[src/rtl/vmu_data_mux_burst_pkg.sv]
// Shared definitions for the VMU burst operand mux: default vector geometry
// and the FSM state encoding.
package vmu_data_mux_burst_pkg;

  localparam int VMU_DATA_WIDTH = 8;  // bits per lane
  localparam int VMU_OP_NUM     = 4;  // lanes per vector beat

  typedef enum logic [1:0] {
    DMUX_IDLE  = 2'd0,
    DMUX_BURST = 2'd1,
    DMUX_DRAIN = 2'd2
  } dmux_state_e;

endpackage

[src/rtl/vmu_skid_buf.sv]
// Two-entry valid/ready register stage. The head entry drives the output
// directly, so out_data is always a register. in_ready depends only on the
// occupancy, never on out_ready, which breaks the ready path combinationally.
module vmu_skid_buf #(
  parameter int W = 33
) (
  input  logic         clk,
  input  logic         rst,
  input  logic [W-1:0] in_data,
  input  logic         in_valid,
  output logic         in_ready,
  output logic [W-1:0] out_data,
  output logic         out_valid,
  input  logic         out_ready
);

  logic [W-1:0] head_q;
  logic [W-1:0] tail_q;
  logic [1:0]   count_q;
  logic         push;
  logic         pop;

  assign in_ready  = (count_q != 2'd2);
  assign out_valid = (count_q != 2'd0);
  assign out_data  = head_q;
  assign push      = in_valid && in_ready;
  assign pop       = out_valid && out_ready;

  // Occupancy and entry update: head is the oldest entry, tail the second.
  always_ff @(posedge clk or posedge rst) begin
    if (rst) begin
      // NOTE: the two data entries are reset too, so out_data reads 0 after reset rather than X.
      head_q  <= '0;
      tail_q  <= '0;
      count_q <= 2'd0;
    end else begin
      // NOTE: non-blocking assignments make every right-hand side read the pre-edge value.
      unique case ({push, pop})
        2'b10: begin
          if (count_q == 2'd0) head_q <= in_data;
          else                 tail_q <= in_data;
          count_q <= count_q + 2'd1;
        end
        2'b01: begin
          if (count_q == 2'd2) head_q <= tail_q;
          count_q <= count_q - 2'd1;
        end
        2'b11: begin
          // Push is only possible below two entries, so the count stays put.
          if (count_q == 2'd1) begin
            head_q <= in_data;
          end else begin
            head_q <= tail_q;
            tail_q <= in_data;
          end
        end
        default: ;
      endcase
    end
  end

endmodule

[src/rtl/vmu_data_mux_burst.sv]
// Burst operand mux: selects one of NUM_SRC vector sources and streams a
// programmed number of beats through a skid buffer to the VMU operand bus.
// Optional feature macro: VMU_DMUX_SEL_ERR_EN (reject out-of-range selects
// and raise a sticky sel_err). Without it an out-of-range source behaves as
// an always-valid source of zero data.
module vmu_data_mux_burst
  import vmu_data_mux_burst_pkg::*;
#(
  parameter int DW      = VMU_DATA_WIDTH,
  parameter int LANES   = VMU_OP_NUM,
  parameter int NUM_SRC = 6,
  parameter int SEL_W   = 3,
  parameter int LEN_W   = 8
) (
  input  logic                        clk,
  input  logic                        rst,
  input  logic                        start,
  input  logic [SEL_W-1:0]            sel,
  input  logic [LEN_W-1:0]            len,
  input  logic [NUM_SRC*LANES*DW-1:0] src_data,
  input  logic [NUM_SRC-1:0]          src_valid,
  output logic [NUM_SRC-1:0]          src_ready,
  output logic [LANES*DW-1:0]         out_data,
  output logic                        out_valid,
  output logic                        out_last,
  input  logic                        out_ready,
  output logic                        busy,
  output logic                        done,
  output logic                        sel_err
);

  localparam int VW = LANES * DW;

  dmux_state_e      state_q;
  logic [SEL_W-1:0] sel_q;
  logic [LEN_W-1:0] cnt_q;
  logic             done_q;

  logic [VW-1:0]    beat_data;
  logic             beat_valid;
  logic             in_burst;
  logic             skid_ready;
  logic             accept;
  logic             last_beat;
  logic             start_go;

  assign in_burst  = (state_q == DMUX_BURST);
  assign accept    = in_burst && beat_valid && skid_ready;
  assign last_beat = (cnt_q == LEN_W'(1));
  assign busy      = (state_q != DMUX_IDLE);
  assign done      = done_q;

  // Source decode: an index matching no source yields a valid beat of zeros.
  always_comb begin
    // NOTE: defaults first so every path assigns every signal and no latch is inferred.
    beat_data  = '0;
    beat_valid = 1'b1;
    src_ready  = '0;
    for (int i = 0; i < NUM_SRC; i++) begin
      if (sel_q == SEL_W'(i)) begin
        beat_data    = src_data[i*VW +: VW];
        beat_valid   = src_valid[i];
        src_ready[i] = in_burst && skid_ready;
      end
    end
  end

`ifdef VMU_DMUX_SEL_ERR_EN
  logic sel_in_range;
  logic sel_err_q;

  assign sel_in_range = (int'(sel) < NUM_SRC);
  assign start_go     = start && sel_in_range;
  assign sel_err      = sel_err_q;

  // Sticky flag for a start request naming a source that does not exist.
  always_ff @(posedge clk or posedge rst) begin
    if (rst)                                                  sel_err_q <= 1'b0;
    else if (state_q == DMUX_IDLE && start && !sel_in_range)  sel_err_q <= 1'b1;
  end
`else
  assign start_go = start;
  assign sel_err  = 1'b0;
`endif

  // Burst control: latch the request, count accepted beats, wait for drain.
  always_ff @(posedge clk or posedge rst) begin
    if (rst) begin
      state_q <= DMUX_IDLE;
      sel_q   <= '0;
      cnt_q   <= '0;
      done_q  <= 1'b0;
    end else begin
      done_q <= 1'b0;
      unique case (state_q)
        DMUX_IDLE: begin
          if (start_go) begin
            sel_q   <= sel;
            cnt_q   <= len;
            state_q <= (len == '0) ? DMUX_DRAIN : DMUX_BURST;
          end
        end
        DMUX_BURST: begin
          if (accept) begin
            cnt_q <= cnt_q - LEN_W'(1);
            if (last_beat) state_q <= DMUX_DRAIN;
          end
        end
        DMUX_DRAIN: begin
          if (!out_valid) begin
            done_q  <= 1'b1;
            state_q <= DMUX_IDLE;
          end
        end
        default: state_q <= DMUX_IDLE;
      endcase
    end
  end

  vmu_skid_buf #(
    .W (VW + 1)
  ) u_skid (
    .clk       (clk),
    .rst       (rst),
    .in_data   ({last_beat, beat_data}),
    .in_valid  (in_burst && beat_valid),
    .in_ready  (skid_ready),
    .out_data  ({out_last, out_data}),
    .out_valid (out_valid),
    .out_ready (out_ready)
  );

endmodule

[config.mk]
export PLATFORM = ihp-sg13g2
export DESIGN_NAME = vmu_data_mux_burst
export DESIGN_NICKNAME = d
export VERILOG_FILES = /design/src/rtl/vmu_data_mux_burst_pkg.sv /design/src/rtl/vmu_skid_buf.sv /design/src/rtl/vmu_data_mux_burst.sv
export SDC_FILE = /design/constraint.sdc
export NUM_CORES = 1
export LEC_CHECK = 0
export BUFFER_PORTS_ARGS = -buffer_cell sg13g2_buf_2
export CORE_ASPECT_RATIO = 0.9
export CORE_UTILIZATION = 55
export DETAILED_ROUTE_END_ITERATION = 8
export PLACE_DENSITY = 0.92
export SYNTH_ARGS = -nofsm -noshare
export SYNTH_HDL_FRONTEND = slang
export SYNTH_SLANG_ARGS = --single-unit
[constraint.sdc]
create_clock -name clk -period 3.2 [get_ports clk]
set_input_delay 0.16 -clock clk [delete_from_list [all_inputs] [get_ports clk]]
set_output_delay 0.16 -clock clk [all_outputs]
set_load 0.01 [all_outputs]
==> run summary <==
For this run, the number of standard cells in the final layout without fillers is 965. After detailed routing, the average wire length per cell comes to 31.6 microns. After synthesis, the cell types taking the most area are dfrbpq_1 (39%), mux2_1 (15%), a22oi_1 (6.2%), a21oi_1 (5.7%), o21ai_1 (5.3%).

For this design, the sink count on the clock tree is 82. Routability-driven placement finished with a final weighted congestion of 0.629. The number of warning messages in the yosys log was 1; the clock input transition at the sequential cells of the worst setup and hold paths was 0.03 ns. The vertical die dimension was 165 microns; the largest fanout of any net on the critical path was 8.

Mean instance size in the synthesized netlist: 15.6 sq um. Leaving out fill and tap cells, the most frequent cells in the layout are buf_2 (254), mux2_1 (86), dfrbpq_1 (82). The number of antenna diodes in the final layout is 0. The worst setup path is launched from a register.

The checks that failed: fanout limit. TritonCTS built the clock tree. Setup repair after global routing left no endpoint under its margin. The multi-input gate area in the final layout came out at 0.00544 sq mm.

Once the clock tree was built, the setup fixing pass inserted 0 buffers. The tools report the switching power as 2.28 mW. The total wire length after detailed routing was 30.5 mm; the areal power density over the cells was 488 mW/mm^2. The worst setup path is captured at a register. The clock skew after layout came out at 0.00576 ns.

For this run, the top clock speed supported by timing is 445 MHz. The share of layout cells above drive strength 1 works out to 28.8%. Largest family of logic cells by synthesized area: compound AO/OA/AOI/OAI gates. The tools report the relative contribution of sequential cells to total power as 36.0%. In the global route stage, overall resource usage came out at 13.6%. Max-cap violations in this run came to 0.

The pin count of the biggest net entering global routing came out at 17. The net count of the finished layout was 1,166; the number of core rows was 34. Summing the areas of all compound-gate instances in the mapped netlist gives 21.0% of the synthesized area.

Of the total power, combinational logic draws 47.0%. After detailed routing, the number of remaining DRC violations is 0. The parity-gate share of the synthesized area counting xor and xnor cells works out to 0%.

The number of placed instances, taps included, is 934. The wire length of the first global-routing pass is 44.7 mm, and the minimum period implied by the final worst setup slack is 2.25 ns. The worst-case register-to-register setup slack was 0.95 ns; the number of instances in the synthesized netlist was 661. The count of TritonRoute iterations in the first routing pass is 4. After clock tree synthesis, the flow added hold-fix buffers numbering 0.

For the clock network fraction of total power, the log shows 17.0%. The number of antenna violations at the first check in global routing is 0, and the depth of the critical timing path with buffers and inverters included is 10. The library cell used most frequently in the layout, excluding fill and tap cells, is buf_2.

The signal on the critical path passes through buf_1 > buf_1 > nor2b_2 > nand3_1 > and4_1 > a221oi_1 > buf_1 > buf_1 > buf_1 > a221oi_1. The last element of the critical path is u_skid.out_data[23]$_DFFE_PP0P_. For the pin with the worst max-slew slack, the measured transition is 0.406 ns. The final route contains 6,395 vias. In the final layout, flip-flops and latches occupy 0.00402 sq mm. On the final layout, the worst hold slack is 0.0269 ns. The critical path contains buffers and inverters numbering 5 combined.

The portion of synthesized area spent on multiplexers is 15.1%. Adding up every negative setup slack in the final design gives 0 ns. CTS built an H-tree with a depth of 4.

The number of cells on the worst reg-to-reg path is 10. Of the total synthesized cell area, the portion taken by AND, OR, NAND and NOR gates is 16.6%. The switching part of the total power is 35.1%. Across all setup checks in the final design, the least slack found is 0.951 ns. The cell family contributing the most delay on the critical path is buffers and inverters. Tap insertion was completed with 0 tapcells. From left edge to right edge, the die measures 179 microns.

The synthesized netlist contains 32 unique library cells. The share of synthesized area in the top cell type comes to 38.9%. The logs give 3.36 ns for the required time at the worst-slack endpoint and 874 for the synthesized netlist net count. The cell type with the highest aggregate area in the netlist is dfrbpq_1. For the total of cells resized after clock tree synthesis, the log shows 0.

The run gives 83.8% as the normalized max-slew margin. Among all flip-flop cells after synthesis, the most frequent one is dfrbpq_1. The core area came out at 0.0185 sq mm. The max-slew violation total from the final report was 0; the number of global-route vias before repair was 6,289. The number of max-fanout violations in the final report is 1, and the share of the yosys chip area belonging to registers is 38.9%. The data arrival time of the critical path is 2.41 ns, and the flop and latch count out of synthesis is 82. The detail route stage leaves a number of antenna-violating nets equal to 0. Endpoint of the worst-slack reg-to-reg timing path: u_skid.out_data[23]$_DFFE_PP0P_. Share of the cycle needed by the critical path after routing: 70.3%.

For this run, the slowest stage of the critical path takes 0.29 ns. Most prevalent standard cell on the critical path: buf_1. The tools report the maximum vdd drop as 5.54 mV. For the final hold violation count, the log shows 0. The run gives 802 as the fill cell instance count of the final layout. Summed over all layers, the global routing overflow is 0. At the later pin of the worst-skew pair, clock insertion delay measures 0.30 ns. The mapped netlist covers 0.0103 sq mm. The run gives 55.8% as the initial core utilization. Prior to clock tree synthesis, the placed netlist has a worst setup slack of 1.05 ns.

The longest clock path from root to sink contains 2 buffers. The tightest min-delay check is of the input pin to register type. The tools report the critical register-to-register path startpoint as sel_q[1]$_DFFE_PP0P_. By startpoint and endpoint, the worst setup path is classified as register to register. For this block, the initial DRC count from the detailed router was 525. For the internal power of the cells, the log shows 4.21 mW. Relative to the synthesized area, the layout overhead comes to 28.6%. The source of the worst hold timing path was sel[1]. The ratio of routed vias to standard cells was 6.63; the count of port buffers added during placement was 254.

For the die footprint, the log shows 0.0296 sq mm. In this run the worst setup path begins at sel_q[1]$_DFFE_PP0P_. Root buffer cell: buf_8. The tools report the estimated wirelength of the detail-placed design as 24.7 mm. The run finished, with violations left. The tools report the total of endpoints with negative setup slack in the final report as 0. At the end of the flow the core is filled with cells to 71.8%. The leakage power figure is 438 nW. 256 I/O pins were placed. The run gives 17 as the CTS buffer count. The slowest stage of the critical path is the a221oi_1 cell.
==> how the worst min path moves through the flow <==
stage	to	slack, ns	cells past startpoint
2_1_floorplan	sel_q[0]$_DFFE_PP0P_	0.26	2
3_3_place_gp	cnt_q[7]$_DFFE_PP0P_	0.28	2
3_5_place_dp	cnt_q[7]$_DFFE_PP0P_	0.28	2
4_1_cts	sel_q[1]$_DFFE_PP0P_	0.02	3
5_1_grt	sel_q[2]$_DFFE_PP0P_	0.03	3
6_report	sel_q[1]$_DFFE_PP0P_	0.03	3
==> worst register-to-register path, delay by kind of cell, from the launching register on <==
family | cells | stage delay [ns]
AO/OA/AOI/OAI | 2 | 0.40
AND/OR/NAND/NOR | 3 | 0.60
buffers and inverters | 5 | 0.95
flip-flops | 1 | 0.17
==> synthesized netlist by cell type (2+ instances only) <==
library cell and instances:
or3_1 2, a21oi_1 65, dfrbpq_1 82, nor2b_1 28, o21ai_1 60, nand4_1 2, nand3_1 13, nor2_1 39
a21oi_2 2, nand2_1 25, a221oi_1 20, mux2_1 86, nor2_2 3, nand3b_1 2, a22oi_1 59, buf_16 3
or2_1 3, buf_2 15, a21o_1 6, and3_1 2, buf_8 8, and2_1 45, buf_1 24, buf_4 5
nand2b_1 19, nor3_1 6, inv_1 29, nor4_1 4
==> flip-flops by register name (all words and copies together) (netlist names) <==
name	cells
done	1
state_q	2
sel_q	3
u_skid.count_q	2
u_skid.out_data	33
cnt_q	8
u_skid.tail_q	33
==> kinds of logic after synthesis <==
family	count (synthesis)
AOI/OAI and AO/OA	212
other	1
DFF	82
and+or+nand+nor	196
buffers and inverters	84
muxes	86
==> power groups by stage <==
stage                     clock, mW  sequential, mW  combinational [mW]
after global placement            0            2.32                2.87
after floorplan                   0            2.31                2.34
after global routing           1.16            2.37                3.31
after detailed placement          0            2.33                2.95
after CTS                      1.11            2.33                2.99
final                          1.11            2.33                3.05
==> per-stage QoR <==
| step | cell area [sq um] | power [mW] |
|---|---|---|
| 2_1_floorplan | 10300 | 4.65 |
| 3_3_place_gp | 12500 | 5.19 |
| 3_5_place_dp | 12500 | 5.29 |
| 4_1_cts | 13300 | 6.43 |
| 5_1_grt | 13300 | 6.84 |
| 6_report | 13300 | 6.49 |
==> per-layer routing <==
metal / vias to the layer above / global-route usage [%] / routed length [microns]
Metal5: - / 0.133 / 104
Metal4: 7 / 1.06 / 2270
Metal3: 365 / 21.4 / 13400
Metal2: 2998 / 33.0 / 14800
Metal1: 3025 / - / -
==> final cells by class <==
| type | count | share of cell area [%] |
|---|---|---|
| Inverter | 29 | 1.19 |
| Clock buffer | 17 | 5.64 |
| Clock inverter | 14 | 0.573 |
| Multi-Input combinational cell | 494 | 41.0 |
| Sequential cell | 82 | 30.2 |
| Timing Repair Buffer | 328 | 21.4 |
| Tie cell | 1 | 0.0546 |
Power figures use the tool's default switching activity.
